--- config.mk ---
export PLATFORM = asap7
export DESIGN_NAME = ram_loader_flat
export DESIGN_NICKNAME = d
export VERILOG_FILES = /design/src/rtl/ram_loader_pkg.sv /design/src/rtl/ram_loader_if.sv /design/src/rtl/ram_loader_word_packer.sv /design/src/rtl/ram_loader.sv /design/src/flat_wrapper.sv
export SDC_FILE = /design/constraint.sdc
export NUM_CORES = 1
export LEC_CHECK = 0
export CELL_PAD_IN_SITES_DETAIL_PLACEMENT = 2
export CELL_PAD_IN_SITES_GLOBAL_PLACEMENT = 2
export CORE_MARGIN = 0.75
export CORE_UTILIZATION = 28
export CORNER = BC
export CTS_CLUSTER_SIZE = 10
export DETAILED_ROUTE_END_ITERATION = 6
export DONT_BUFFER_PORTS = 1
export MAX_ROUTING_LAYER = M5
export PLACE_DENSITY = 0.61
export SYNTH_ARGS = -nofsm -noshare
export SYNTH_HDL_FRONTEND = slang
export SYNTH_SLANG_ARGS = --single-unit
--- constraint.sdc ---
# times in ps, capacitances in fF
create_clock -name clk -period 930 [get_ports clk]
set_input_delay 46.5 -clock clk [delete_from_list [all_inputs] [get_ports clk]]
set_output_delay 46.5 -clock clk [all_outputs]
set_load 2 [all_outputs]
--- src/rtl/ram_loader_pkg.sv ---
// Shared types and constants for the byte-stream-to-RAM loader.
package ram_loader_pkg;

    // Loader control states.
    typedef enum logic [1:0] {
        IDLE    = 2'd0,
        COLLECT = 2'd1,
        WRITE   = 2'd2,
        DONE    = 2'd3
    } state_e;

    // Bytes assembled into one RAM word.
    localparam int BYTES_PER_WORD = 4;

    // Width of the assembled word coming out of the packer.
    localparam int WORD_BITS = BYTES_PER_WORD * 8;

    // Width of the byte index inside a word.
    localparam int BYTE_IDX_W = $clog2(BYTES_PER_WORD);

    // Index of the final byte of a word.
    localparam logic [BYTE_IDX_W-1:0] LAST_BYTE_IDX = BYTE_IDX_W'(BYTES_PER_WORD - 1);

endpackage

--- src/rtl/ram_loader_if.sv ---
// Bundle of the load-control, byte-stream and RAM-side signals of the loader.
interface ram_loader_if
    import ram_loader_pkg::*;
#(
    parameter int WIDTH = 32
);
    logic             start;
    logic [WIDTH-1:0] base_addr;
    logic [WIDTH-1:0] word_count;
    logic [7:0]       in_data;
    logic             in_valid;
    logic             in_ready;
    logic [WIDTH-1:0] ram_address;
    logic [WIDTH-1:0] ram_wdata;
    logic             ram_enw;
    logic             busy;
    logic             done;
    logic [WIDTH-1:0] checksum;

    // The side that requests loads and supplies bytes.
    modport master (
        output start, base_addr, word_count, in_data, in_valid,
        input  in_ready, ram_address, ram_wdata, ram_enw, busy, done, checksum
    );

    // The loader itself.
    modport slave (
        input  start, base_addr, word_count, in_data, in_valid,
        output in_ready, ram_address, ram_wdata, ram_enw, busy, done, checksum
    );

endinterface

--- src/rtl/ram_loader_word_packer.sv ---
// Assembles incoming bytes little-endian into one word and flags when it is complete.
module word_packer
    import ram_loader_pkg::*;
(
    input  logic                 clk,
    input  logic                 rst,
    input  logic                 clear,
    input  logic                 byte_valid,
    input  logic [7:0]           byte_in,
    output logic [WORD_BITS-1:0] word,
    output logic                 full,
    output logic                 last_byte
);

    logic [WORD_BITS-1:0]  word_q, word_d;
    logic [BYTE_IDX_W-1:0] idx_q, idx_d;
    logic                  full_q, full_d;

    // Place each accepted byte in its lane; a clear restarts at byte 0 but keeps the old word visible.
    always_comb begin
        word_d = word_q;
        idx_d  = idx_q;
        full_d = full_q;
        if (clear) begin
            idx_d  = '0;
            full_d = 1'b0;
        end else if (byte_valid) begin
            word_d[{idx_q, 3'b000} +: 8] = byte_in;
            if (idx_q == LAST_BYTE_IDX) begin
                idx_d  = '0;
                full_d = 1'b1;
            end else begin
                idx_d = idx_q + 1'b1;
            end
        end
    end

    // Packer state registers.
    always_ff @(posedge clk) begin
        if (rst) begin
            word_q <= '0;
            idx_q  <= '0;
            full_q <= 1'b0;
        end else begin
            word_q <= word_d;
            idx_q  <= idx_d;
            full_q <= full_d;
        end
    end

    assign word      = word_q;
    assign full      = full_q;
    assign last_byte = byte_valid && !clear && (idx_q == LAST_BYTE_IDX);

endmodule

--- src/rtl/ram_loader.sv ---
// Loads a byte stream into consecutive RAM words starting at a base index, keeping a running checksum.
module ram_loader
    import ram_loader_pkg::*;
#(
    parameter int WIDTH = 32
)(
    input  logic         clk,
    input  logic         rst,
    ram_loader_if.slave  bus
);

    localparam logic [WIDTH-1:0] ONE = WIDTH'(1);

    state_e           state_q, state_d;
    logic [WIDTH-1:0] base_q, base_d;
    logic [WIDTH-1:0] count_q, count_d;
    logic [WIDTH-1:0] word_idx_q, word_idx_d;
    logic [WIDTH-1:0] checksum_q, checksum_d;
    logic             done_q, done_d;

    logic                 pk_clear;
    logic                 pk_accept;
    logic [WORD_BITS-1:0] pk_word;
    logic                 pk_full;
    logic                 pk_last;
    logic [WIDTH-1:0]     packed_ext;

    assign pk_accept  = bus.in_valid && (state_q == COLLECT);
    assign packed_ext = WIDTH'(pk_word);

    word_packer u_packer (
        .clk        (clk),
        .rst        (rst),
        .clear      (pk_clear),
        .byte_valid (pk_accept),
        .byte_in    (bus.in_data),
        .word       (pk_word),
        .full       (pk_full),
        .last_byte  (pk_last)
    );

    // Next-state and control decode; the done pulse is registered so it lands one cycle after DONE.
    always_comb begin
        state_d    = state_q;
        base_d     = base_q;
        count_d    = count_q;
        word_idx_d = word_idx_q;
        checksum_d = checksum_q;
        pk_clear   = 1'b0;
        done_d     = (state_q == DONE);
        case (state_q)
            IDLE: begin
                if (bus.start) begin
                    base_d     = bus.base_addr;
                    count_d    = bus.word_count;
                    checksum_d = '0;
                    word_idx_d = '0;
                    pk_clear   = 1'b1;
                    state_d    = (bus.word_count != '0) ? COLLECT : DONE;
                end
            end
            COLLECT: begin
                if (pk_last) begin
                    state_d = WRITE;
                end
            end
            WRITE: begin
                checksum_d = checksum_q + packed_ext;
                pk_clear   = 1'b1;
                if (word_idx_q == count_q - ONE) begin
                    state_d = DONE;
                end else begin
                    word_idx_d = word_idx_q + ONE;
                    state_d    = COLLECT;
                end
            end
            DONE: begin
                state_d = IDLE;
            end
            default: begin
                state_d = IDLE;
            end
        endcase
    end

    // Control and datapath registers; reset abandons any partial word.
    always_ff @(posedge clk) begin
        if (rst) begin
            state_q    <= IDLE;
            base_q     <= '0;
            count_q    <= '0;
            word_idx_q <= '0;
            checksum_q <= '0;
            done_q     <= 1'b0;
        end else begin
            state_q    <= state_d;
            base_q     <= base_d;
            count_q    <= count_d;
            word_idx_q <= word_idx_d;
            checksum_q <= checksum_d;
            done_q     <= done_d;
        end
    end

    assign bus.in_ready    = (state_q == COLLECT);
    assign bus.ram_enw     = (state_q == WRITE) && pk_full;
    assign bus.ram_address = base_q + word_idx_q;
    assign bus.ram_wdata   = packed_ext;
    assign bus.busy        = (state_q != IDLE);
    assign bus.done        = done_q;
    assign bus.checksum    = checksum_q;

endmodule

--- src/flat_wrapper.sv ---
// flat-port wrapper written by rule: the top's interface ports become plain ports
module ram_loader_flat import ram_loader_pkg::*;
#(
    parameter int WIDTH = 32
)
  (clk, rst, bus_start, bus_base_addr, bus_word_count, bus_in_data, bus_in_valid, bus_in_ready, bus_ram_address, bus_ram_wdata, bus_ram_enw, bus_busy, bus_done, bus_checksum);
  ram_loader_if #(.WIDTH(WIDTH)) bus_i ();
  input  logic clk;
  input  logic rst;
  input wire logic [$bits(bus_i.start)-1:0] bus_start;
  input wire logic [$bits(bus_i.base_addr)-1:0] bus_base_addr;
  input wire logic [$bits(bus_i.word_count)-1:0] bus_word_count;
  input wire logic [$bits(bus_i.in_data)-1:0] bus_in_data;
  input wire logic [$bits(bus_i.in_valid)-1:0] bus_in_valid;
  output wire logic [$bits(bus_i.in_ready)-1:0] bus_in_ready;
  output wire logic [$bits(bus_i.ram_address)-1:0] bus_ram_address;
  output wire logic [$bits(bus_i.ram_wdata)-1:0] bus_ram_wdata;
  output wire logic [$bits(bus_i.ram_enw)-1:0] bus_ram_enw;
  output wire logic [$bits(bus_i.busy)-1:0] bus_busy;
  output wire logic [$bits(bus_i.done)-1:0] bus_done;
  output wire logic [$bits(bus_i.checksum)-1:0] bus_checksum;
  assign bus_i.start = bus_start;
  assign bus_i.base_addr = bus_base_addr;
  assign bus_i.word_count = bus_word_count;
  assign bus_i.in_data = bus_in_data;
  assign bus_i.in_valid = bus_in_valid;
  assign bus_in_ready = bus_i.in_ready;
  assign bus_ram_address = bus_i.ram_address;
  assign bus_ram_wdata = bus_i.ram_wdata;
  assign bus_ram_enw = bus_i.ram_enw;
  assign bus_busy = bus_i.busy;
  assign bus_done = bus_i.done;
  assign bus_checksum = bus_i.checksum;
  ram_loader #(.WIDTH(WIDTH)) u_core (.clk(clk), .rst(rst), .bus(bus_i));
endmodule
=== Word-level counts from Yosys, hierarchy flattened ===
Cells that the tools add are included.

* Word-level logic and storage cells: 55
* Register bits: 166

* Bitwise gates (word level): 1
* Equal/unequal tests: 8
* Multiplexer cells: 13
* $add $sub $neg: 6
* Reduce and logical (&&, ||, !) cells: 16
* Shift-type cells: 2

{| class="wikitable"
|+ Operators by type and width
! kind !! count
|-
| case mux 32 bit (2 select lines) || 2
|-
| adder 32 bit || 2
|-
| two-way mux 32 bit || 2
|-
| adder 32 x 1 -> 32 bit, second input constant || 1
|-
| bitwise mux 32 bit || 1
|-
| == test 32 bit || 1
|-
| nonzero test 32 bit || 1
|-
| variable shift 8 x 7 -> 32 bit, first input constant || 1
|-
| indexed part select 8 x 7 -> 32 bit || 1
|-
| subtractor 32 x 1 -> 32 bit, second input constant || 1
|-
| two-way mux 2 bit || 5
|-
| AND reduction 2 bit || 5
|-
| case mux 2 bit (4 select lines) || 1
|-
| negator 5 -> 7 bit || 1
|-
| == test 2 bit, second input constant || 3
|-
| logical AND 1 bit || 4
|-
| != test 2 bit, second input constant || 2
|-
| nonzero test 2 bit || 2
|-
| AND reduction 3 bit || 1
|-
| adder 2 x 1 -> 2 bit, second input constant || 1
|-
| == test 2 x 1 -> 1 bit, second input constant || 1
|-
| logical NOT 2 bit || 1
|-
| != test 2 x 1 -> 1 bit, second input constant || 1
|-
| case mux 1 bit (2 select lines) || 1
|-
| other kinds (4) || 4
|}

=== Depth between registers and ports, before layout ===
Gate-level depths: netlist of the first run.

* Depth in word-level cells: 7
* Mapped depth: 12
* Mapped depth without buffers: 11

=== Hierarchy ===
Synthesis of the first run repeated with hierarchy kept, for this count alone.

* Cells, all modules: 1,502
* Area total of the unflattened synthesis: 185.487 sq um

{| class="wikitable"
|+ By module, submodules not included
! module !! area each (sq um) !! instances !! seq. area each (sq um) !! cells an instance
|-
| ram_loader || 163.515 || 1 || 38.200 || 1,334
|-
| word_packer || 21.972 || 1 || 10.206 || 168
|}

=== Worst setup path before layout of the first run ===
No wires, ideal clock.

* Kind: reg-to-output
* From: register u_core.word_idx_q[0]
* To: output bus_ram_address[28]
* Arrival time: 304.6 ps
* Path buffers: 1
* Setup slack: 578.9 ps
* Cell stages (with the launch flop): 13
* Cell sequence: DFFHQNx1 BUFx2 NOR2x1 FAx1 MAJx2 MAJx2 OA222x2 OA21x2 OA31x2 OA21x2 OA31x2 OA21x2 XNOR2x2

* Cells in the longest elaborated chain, start to end: 1

{| class="wikitable"
|+ Ends and longest elaborated chain
! what !! RTL line !! text
|-
| start: declaration || ram_loader.sv:17 || <nowiki>logic [WIDTH-1:0] word_idx_q, word_idx_d;</nowiki>
|-
| start signal: assignment || ram_loader.sv:99 || <nowiki>word_idx_q <= word_idx_d;</nowiki>
|-
| adder 32 bit || ram_loader.sv:107 || <nowiki>assign bus.ram_address = base_q + word_idx_q;</nowiki>
|-
| end: declaration || flat_wrapper.sv:16 || <nowiki>output wire logic [$bits(bus_i.ram_address)-1:0] bus_ram_address;</nowiki>
|}

No other way between the ends.

=== Final worst setup path of the first run ===
Ends and elaborated chain as after synthesis.

==> flow_summary.toml, run 1 <==
[floorplan]
die_width_um = 27.8
dieArea_um2 = 771
rows = 97
core-area_um2 = 687
initial_core_util_pct = 28.1
ios = 176
die-height_um = 27.8

[clock_tree]
cts-root-buf = "BUFx8"
clk_latency_ps = 69
post_cts.repair.setup_buffers = 0
cts_tree = "done"
cts_sinks = 166
cts_buffers = 17
cts.clk_slew.worst_paths_ps = 13
htree_levels = 4
clock_path_buffers = 2

[yosys]
synth_seq_cells = 166
ys.flop_type = "DFFHQNx1"
yosys_warnings = 1
syn-instance-count = 1558
synth_cell_type_count = 47
yosysSeqAreaShare_pct = 25.0
syn_avg_cell_area_um2 = 0.124
async_reset_ff_share_pct = 0
synth_area_um2 = 193
synth_nets = 1636

[timing]
finalHoldViolations = 0
rsz0062_at_grt = "false"
fmax_mhz = 2240
clock_skew_ps = 10.4
fin_setup_tns_ps = 0
final-setup-viol-count = 0
fin_crit_sh_pct = 48.1
worstMarginPinSlew_ps = 184
fin_hold_ws_ps = 3.41
fin_crit_ps = 447
maxSlewHeadroom_pct = 42.6
finalMaxSlewViolations = 0

[cells_and_area]
drive_above_1_share_pct = 45.4
fin_nets = 1679
post-route-util_pct = 30.6
syn_to_final_growth_pct = 8.73
antenna_cells = 0

[run]
max_cap_violations = 0

[route]
first_pass_iters = 4
drc_errors = 0
drt-total-wl_mm = 5.45
wl_m4_um = 343
final_antenna_net_count = 0
routed_via_density = 7.66
drt_iter0_drc = 271
wl_m3_mm = 2.46
routedWlPerCell_um = 2.94
m2_length_mm = 2.51
num_vias = 14200

[power_and_ir_drop]
peakVddDrop_mv = 2.14
leakagePower_nw = 144
powerDensity_mw_per_mm2 = 4000

[min_path]
min_path_type = "input pin to register"

[worst_setup_path]
cp-end-kind = "output pin"
crit_required_ps = 884
r2r_slack_ps = 485
arrival_ps = 401
worstPathMaxFanout = 12
worstSetupStartpointType = "register"
critPathKind = "register to output pin"

[placement]
hpwl_mm = 4.00
portBuffers = 0
place.gp.congestion = 0.609

[run_status]
status = "completed"

[global_routing]
grt_max_degree = 77
grt_pass1_wl_mm = 8.04
track_usage_pct = 11.1
grt_pass1_vias = 13700
overflow = 0
## critical path, stage by stage (launching register included)
cell and delay [ps]:
DFFHQNx1 70, NOR2x1 20, FAx1 29, MAJx2 23
MAJx2 21, OA222x2 30, OA21x2 22, OA31x2 23
OA21x2 20, OA31x2 27, OA21x2 18, XNOR2x2 27
## power breakdown
part	total, mW	leakage, nW	internal [mW]	switching (mW)
Sequential	0.314	27.1	0.289	0.0256
Combinational	0.163	109	0.0878	0.0754
Clock	0.364	7.75	0.231	0.132
Total	0.841	144	0.608	0.233
## routing by layer
| layer | share of wire [%] | GRT usage [%] | vias to the layer above |
|---|---|---|---|
| M7 | 0 | - | - |
| M6 | 0 | - | 0 |
| M5 | 2.5 | 1.79 | 0 |
| M4 | 6.3 | 3.03 | 117 |
| M3 | 45 | 16.0 | 437 |
| M2 | 46 | 20.8 | 8141 |
| M1 | - | - | 5524 |
## synthesized netlist by cell type, types with 54 or more instances
master,n,area [µm²]
AO21x1,78,6.82
AND2x2,60,5.25
OR2x2,65,5.69
AND3x1,54,4.72
XNOR2x2,82,13.2
OA21x2,54,5.51
NAND2x1,154,13.5
OA211x2,131,15.3
INVx1,125,5.47
BUFx2,111,8.09
DFFHQNx1,166,48.4
XOR2x2,74,11.9
NOR2x1,54,4.72
## final timing paths
| kind | endpoint | from | cells past startpoint |
|---|---|---|---|
| worst max-delay path | bus_ram_address[28] | u_core.word_idx_q[0] | 11 |
| worst min-delay path | u_core.word_idx_q[28] | rst | 2 |
| worst max register to register | u_core.word_idx_q[31] | u_core.count_q[1] | 9 |
| worst min register to register | u_core.u_packer.full | u_core.u_packer.full | 1 |
## registers in the layout, summed over array words and instances (netlist names)
name,cells
u_core.u_packer.word,32
u_core.u_packer.idx_q,2
u_core.bus.checksum,32
u_core.base_q,32
u_core.state_q,2
u_core.word_idx_q,32
u_core.u_packer.full,1
u_core.bus.done,1
u_core.count_q,32
## placed cells by master, fill, tap and decap left out, types with 16 or more instances in the layout
cell,count
AND4x1,33
XOR2x2,74
BUFx2,139
AOI21x1,23
OA21x2,54
AND2x2,60
NAND2x1,154
AND3x1,54
OR3x1,47
OR4x1,19
NOR2x1,54
BUFx16f,16
OA211x2,131
OR2x2,64
INVx1,124
AO21x1,78
MAJx2,50
XNOR2x2,82
OAI21x1,44
DFFHQNx1,166
## metrics by stage
stage / cells / power, mW / cell area [µm²] / setup WS, ps
floorplan: 1558 / 0.455 / 193 / 579
finish: 1857 / 0.841 / 210 / 483
global placement: 1687 / 0.466 / 192 / 491
CTS: 1852 / 0.847 / 210 / 476
detailed placement: 1687 / 0.468 / 192 / 487
global route: 1857 / 0.867 / 210 / 463
## cell type report
cell class                 count  area [µm²]
fill                        3786         477
multi-input combinational   1149         131
sequential                   166        48.4
timing repair buffer         142        10.4
clock buffer                  27        7.42
tap                          243        7.09
inverter                     125        5.48
clock inverter                 5       0.714
## kinds of logic (layout without fill, tap and decap cells)
logic type / count (synthesis) / in the layout / synth area share, %
AND/OR/NAND/NOR: 529 / 529 / 25.3
flip-flops: 166 / 166 / 25.0
adder cells (fa/ha/maj): 52 / 52 / 3.61
XOR/XNOR: 156 / 156 / 12.9
AO/OA/AOI/OAI: 412 / 412 / 25.7
buffers and inverters: 243 / 299 / 7.39
## repair_timing
item,in CTS,in global routing
gates resized for setup,0,0
endpoints found under the hold margin,102,6
hold buffers,133,5
Power figures use the tool's default switching activity.
==> run 2: changes to the inputs <==
==> constraint.sdc (replaced) <==
# times in ps, capacitances in fF
create_clock -name clk -period 440 [get_ports clk]
set_input_delay 22 -clock clk [delete_from_list [all_inputs] [get_ports clk]]
set_output_delay 22 -clock clk [all_outputs]
set_load 2 [all_outputs]
==> run 2 against run 1 <==
First-iteration DRC count increased by 6.3%; cell area increased by 5.5%; hold slack improved by 0.082 ps; final cell count increased by 8.5%; sequential power increased by 110%; register-to-register slack got worse by 420 ps; critical path type unchanged; clock skew decreased by 2.5 ps; critical path depth unchanged; largest power group unchanged; critical endpoint unchanged; count of clock-buffer cells in the layout decreased by 3; die area unchanged; highest routed layer unchanged.
==> flow_summary.toml, run 2 (same netlist as run 1, synthesis figures left out) <==
[global_routing]
overflow = 0
track_usage_pct = 11.2
grt_pass1_vias = 14600
grt_max_degree = 100
grt_pass1_wl_mm = 8.25

[timing]
maxSlewHeadroom_pct = 23.2
fin_crit_ps = 420
fin_crit_sh_pct = 95.5
fin_setup_tns_ps = 0
clock_skew_ps = 7.88
rsz0062_at_grt = "false"
finalMaxSlewViolations = 0
final-setup-viol-count = 0
fmax_mhz = 2380
worstMarginPinSlew_ps = 246
finalHoldViolations = 0

[worst_setup_path]
path_buf_inv = 0
worstPathMaxFanout = 12
cp_slowest_cell = "DFFHQNx1"
worstSetupStartpointType = "register"
cp-end-kind = "output pin"
critPathKind = "register to output pin"
cp_common_cell = "OA21x2"
crit_required_ps = 418
cp_slowest_stage_delay_ps = 69
cp_top_family = "compound AO/OA/AOI/OAI gates"
path_cells = "NOR2x1, FAx1, MAJx2, MAJx2, OA222x2, OA21x2, OA31x2, OA21x2, OA31x2, OA21x2, XNOR2x2"
arrival_ps = 398

[route]
highest_layer = "M5"
drt_iter0_drc = 288
first_pass_iters = 4
wl_m3_mm = 2.49
routed_via_density = 7.43
drt-total-wl_mm = 5.53
drc_errors = 0
num_vias = 15000
final_antenna_net_count = 0
m2_length_mm = 2.59
wl_m4_um = 319
routedWlPerCell_um = 2.75

[clock_tree]
clk_latency_ps = 65
clock_path_buffers = 2
cts-root-buf = "BUFx8"
cts.clk_slew.worst_paths_ps = 11
cts_sinks = 166
cts_tree = "done"
htree_levels = 4
cts_buffers = 17
cts.repair.resized = 0

[power_and_ir_drop]
power_frac_comb_pct = 20.9
p_sw_share_pct = 28.5
p_seq_share_pct = 37.0
p_int_mw = 1.29
p_clk_share_pct = 42.1
peakVddDrop_mv = 4.29
p_switching_mw = 0.511
powerDensity_mw_per_mm2 = 8110
leakagePower_nw = 151

[floorplan]
dieArea_um2 = 771
die-height_um = 27.8
ios = 176
initial_core_util_pct = 28.1
die_width_um = 27.8
core-area_um2 = 687
rows = 97

[cells_and_area]
layout_common_cells = "BUFx2, DFFHQNx1, NAND2x1, OA211x2, INVx1"
drive_above_1_share_pct = 50.3
n_fill_cell = 3873
final_area_um2 = 222
final_common_cell = "BUFx2"
antenna_cells = 0
fin_nets = 1836
syn_to_final_growth_pct = 14.7

[placement]
hpwl_mm = 4.00
placed_cell_area_um2 = 193
place.gp.congestion = 0.609
portBuffers = 0

[run]
max_cap_violations = 0

[min_path]
min_path_type = "input pin to register"

[run_status]
status = "completed"
## run 2: changes by cell type in the layout (fill, tap and decap cells not counted), sizes merged
cell / previous run / this run
BUF: 169 / 323
INV: 129 / 132
## run 2: final cells by class
class / count / area, µm² / share of cell area (%)
Sequential cell: 166 / 48.4 / 21.8
Multi-Input combinational cell: 1149 / 131 / 58.9
Tap cell: 243 / 7.09 / 3.20
Clock inverter: 8 / 1.08 / 0.487
Timing Repair Buffer: 299 / 22.1 / 9.96
Inverter: 125 / 5.48 / 2.47
Clock buffer: 24 / 6.95 / 3.14
## run 2: path summary, 6_finish.rpt
kind,endpoint,cells after the start,from,slack [ps]
min,u_core.u_packer.idx_q[1],5,bus_in_valid,3
max reg2reg,u_core.word_idx_q[11],10,u_core.count_q[1],61
max,bus_ram_address[28],11,u_core.word_idx_q[0],20
min reg2reg,u_core.u_packer.full,1,u_core.u_packer.full,39
## run 2: per-stage QoR
stage | std cells | utilization (%) | setup slack [ps] | hold WS, ps | power [mW]
floorplan | 1558 | - | 109 | 33.1 | 0.962
CTS | 2014 | 32.3 | 12.1 | 0.243 | 1.81
finish | 2014 | 32.3 | 20.0 | 3.49 | 1.80
global route | 2014 | 32.3 | 1.81 | 1.30 | 1.85
global placement | 1694 | 28.0 | 66.2 | 31.1 | 0.987
detailed placement | 1694 | 28.0 | 60.6 | 31.1 | 0.989
## run 2: what timing repair did
item / in CTS / in global routing
hold endpoints to repair: 121 / 0
endpoints found under the setup margin: 0 / 0
setup buffers: 0 / 0
hold buffers: 288 / 0
## run 2: power by group through the flow
stage               registers [mW]  clock network (mW)  logic (mW)
floorplan                    0.658                   0       0.304
global placement             0.682                   0       0.305
detailed placement           0.682                   0       0.307
CTS                          0.666               0.769       0.377
global route                 0.668               0.789       0.395
finish                       0.665               0.756       0.376
## run 2: metal layers
layer / vias to the layer above / track usage, %
M4: 104 / 2.70
M1: 5838 / -
M5: 0 / 1.65
M3: 495 / 16.2
M6: 0 / -
M7: - / -
M2: 8532 / 21.5
## run 2: worst min-delay path: stages
cell and delay (ps):
BUFx2 12, INVx1 7, OR3x1 16, NAND2x1 6, AND3x1 12
==> run 3: changes to the inputs <==
--- a/config.mk
+++ b/config.mk
@@ -5,6 +5,7 @@
 export SDC_FILE = /design/constraint.sdc
 export NUM_CORES = 1
 export LEC_CHECK = 0
+export ABC_CLOCK_PERIOD_IN_PS = 540
 export CELL_PAD_IN_SITES_DETAIL_PLACEMENT = 2
 export CELL_PAD_IN_SITES_GLOBAL_PLACEMENT = 2
 export CORE_MARGIN = 0.75
==> constraint.sdc (replaced) <==
# times in ps, capacitances in fF
create_clock -name clk -period 540 [get_ports clk]
set_input_delay 27 -clock clk [delete_from_list [all_inputs] [get_ports clk]]
set_output_delay 27 -clock clk [all_outputs]
set_load 2 [all_outputs]
==> run 3 against run 2 <==
Final cell count down 0.55%; routed wire length down 1.1%; sequential power down 19%; die area unchanged; global-route usage down 0.17 points; count of clock-buffer cells in the layout down 1; clock skew up 11 ps; via count down 1.3%; largest power group unchanged; highest routed layer unchanged.
==> flow_summary.toml, run 3 (same netlist as run 1, synthesis figures left out) <==
[route]
final_antenna_net_count = 0
first_pass_iters = 4
routed_via_density = 7.38
num_vias = 14800
routedWlPerCell_um = 2.73
m2_length_mm = 2.55
wl_m3_mm = 2.51
wl_m4_um = 311
drt-total-wl_mm = 5.47
drt_iter0_drc = 279
drc_errors = 0

[clock_tree]
post_cts.repair.setup_buffers = 0
cts_sinks = 166
clock_path_buffers = 2
cts_tree = "done"
cts.repair.resized = 0
cts_buffers = 17
cts-root-buf = "BUFx8"
clk_latency_ps = 74
htree_levels = 4
cts.clk_slew.worst_paths_ps = 14

[global_routing]
overflow = 0
grt_pass1_wl_mm = 8.12
track_usage_pct = 11.0
grt_max_degree = 100
grt_pass1_vias = 14300

[timing]
fin_crit_ps = 428
worstMarginPinSlew_ps = 311
fin_crit_sh_pct = 79.2
finalMaxSlewViolations = 0
maxSlewHeadroom_pct = 2.75
finalHoldViolations = 0
fin_setup_tns_ps = 0
fmax_mhz = 2340
setup_slack_ps = 112
clock_skew_ps = 18.6
rsz0062_at_grt = "false"
final-setup-viol-count = 0

[placement]
placed_cell_area_um2 = 192
post-place-ws_ps = 167
post-place-cells = 1690
portBuffers = 0
place.gp.congestion = 0.598
hpwl_mm = 3.95

[worst_setup_path]
worstPathMaxFanout = 12
worstSetupStartpointType = "register"
cp-end-kind = "output pin"
critPathKind = "register to output pin"
arrival_ps = 401
crit_required_ps = 513

[floorplan]
rows = 97
die_width_um = 27.8
initial_core_util_pct = 28.1
ios = 176
die-height_um = 27.8
core-area_um2 = 687
dieArea_um2 = 771

[min_path]
min_path_type = "input pin to register"

[power_and_ir_drop]
p_int_mw = 1.02
leakagePower_nw = 150
peakVddDrop_mv = 3.27
p_switching_mw = 0.415
p_clk_share_pct = 41.0
power_frac_comb_pct = 21.4
p_sw_share_pct = 28.9
p_seq_share_pct = 37.7
powerDensity_mw_per_mm2 = 6520

[cells_and_area]
syn_to_final_growth_pct = 14.1
post-route-util_pct = 32.1
antenna_cells = 0
drive_above_1_share_pct = 49.9
layout_common_cells = "BUFx2, DFFHQNx1, NAND2x1, OA211x2, INVx1"
final_common_cell = "BUFx2"
stdcell_count = 2003
n_fill_cell = 3880
fin_nets = 1825
final_area_um2 = 221

[run]
max_cap_violations = 0

[run_status]
status = "completed"
## run 3: changes by cell type in the layout (fill, tap and decap cells not counted)
| cell | change |
|---|---|
| BUFx4f | +2 |
| BUFx3 | -3 |
| CKINVDCx5p33 | +1 |
| BUFx6f | -1 |
| BUFx2 | -9 |
| INVx8 | -1 |
| BUFx24 | -2 |
| INVx6 | +1 |
| BUFx12 | +1 |
## run 3: metrics by stage
stage	power, mW	hold WS (ps)
2_1_floorplan	0.784	36.8
3_3_place_gp	0.805	34.0
3_5_place_dp	0.806	34.6
4_1_cts	1.44	0.0989
5_1_grt	1.48	0.111
6_report	1.44	4.68
## run 3: power by group through the flow
stage               Combinational (mW)  Sequential (mW)  Clock (mW)
global placement                 0.249            0.556           0
floorplan                        0.247            0.536           0
CTS                              0.299            0.542       0.595
global route                     0.322            0.544       0.616
detailed placement               0.251            0.556           0
finish                           0.307            0.541       0.589
## run 3: final cells by class
class | instances | area [µm²] | share of cell area (%)
clock buffers | 23 | 6.40 | 2.90
clock inverters | 9 | 1.37 | 0.622
inverters | 125 | 5.48 | 2.49
multi-input cells | 1149 | 131 | 59.2
flip-flops and latches | 166 | 48.4 | 22.0
well taps | 243 | 7.09 | 3.21
repair buffers | 288 | 21.2 | 9.59
## run 3: what timing repair did
| action | CTS | global route |
|---|---|---|
| setup endpoints to repair | 0 | 0 |
| hold buffers | 232 | 49 |
| hold endpoints to repair | 121 | 67 |
## run 3: final timing paths
check / slack [ps] / startpoint / to / cells after the start
worst max-delay path: 112 / u_core.word_idx_q[0] / bus_ram_address[28] / 11
worst min-delay path: 5 / bus_word_count[22] / u_core.count_q[22] / 4
worst max register to register: 165 / u_core.count_q[1] / u_core.word_idx_q[31] / 9
worst min register to register: 39 / u_core.u_packer.full / u_core.u_packer.full / 1
## run 3: routing by layer
| layer | global-route usage, % | share of wire [%] | vias to the layer above |
|---|---|---|---|
| M4 | 2.86 | 5.7 | 108 |
| M6 | - | 0 | 0 |
| M3 | 16.2 | 46 | 462 |
| M2 | 20.9 | 47 | 8394 |
| M7 | - | 0 | - |
| M5 | 1.46 | 1.8 | 0 |
| M1 | - | - | 5816 |
## run 3: critical path, stage by stage (launching register included)
cell	delay (ps)
DFFHQNx1	69
NOR2x1	20
FAx1	28
MAJx2	23
MAJx2	21
OA222x2	30
OA21x2	22
OA31x2	23
OA21x2	20
OA31x2	27
OA21x2	18
XNOR2x2	27
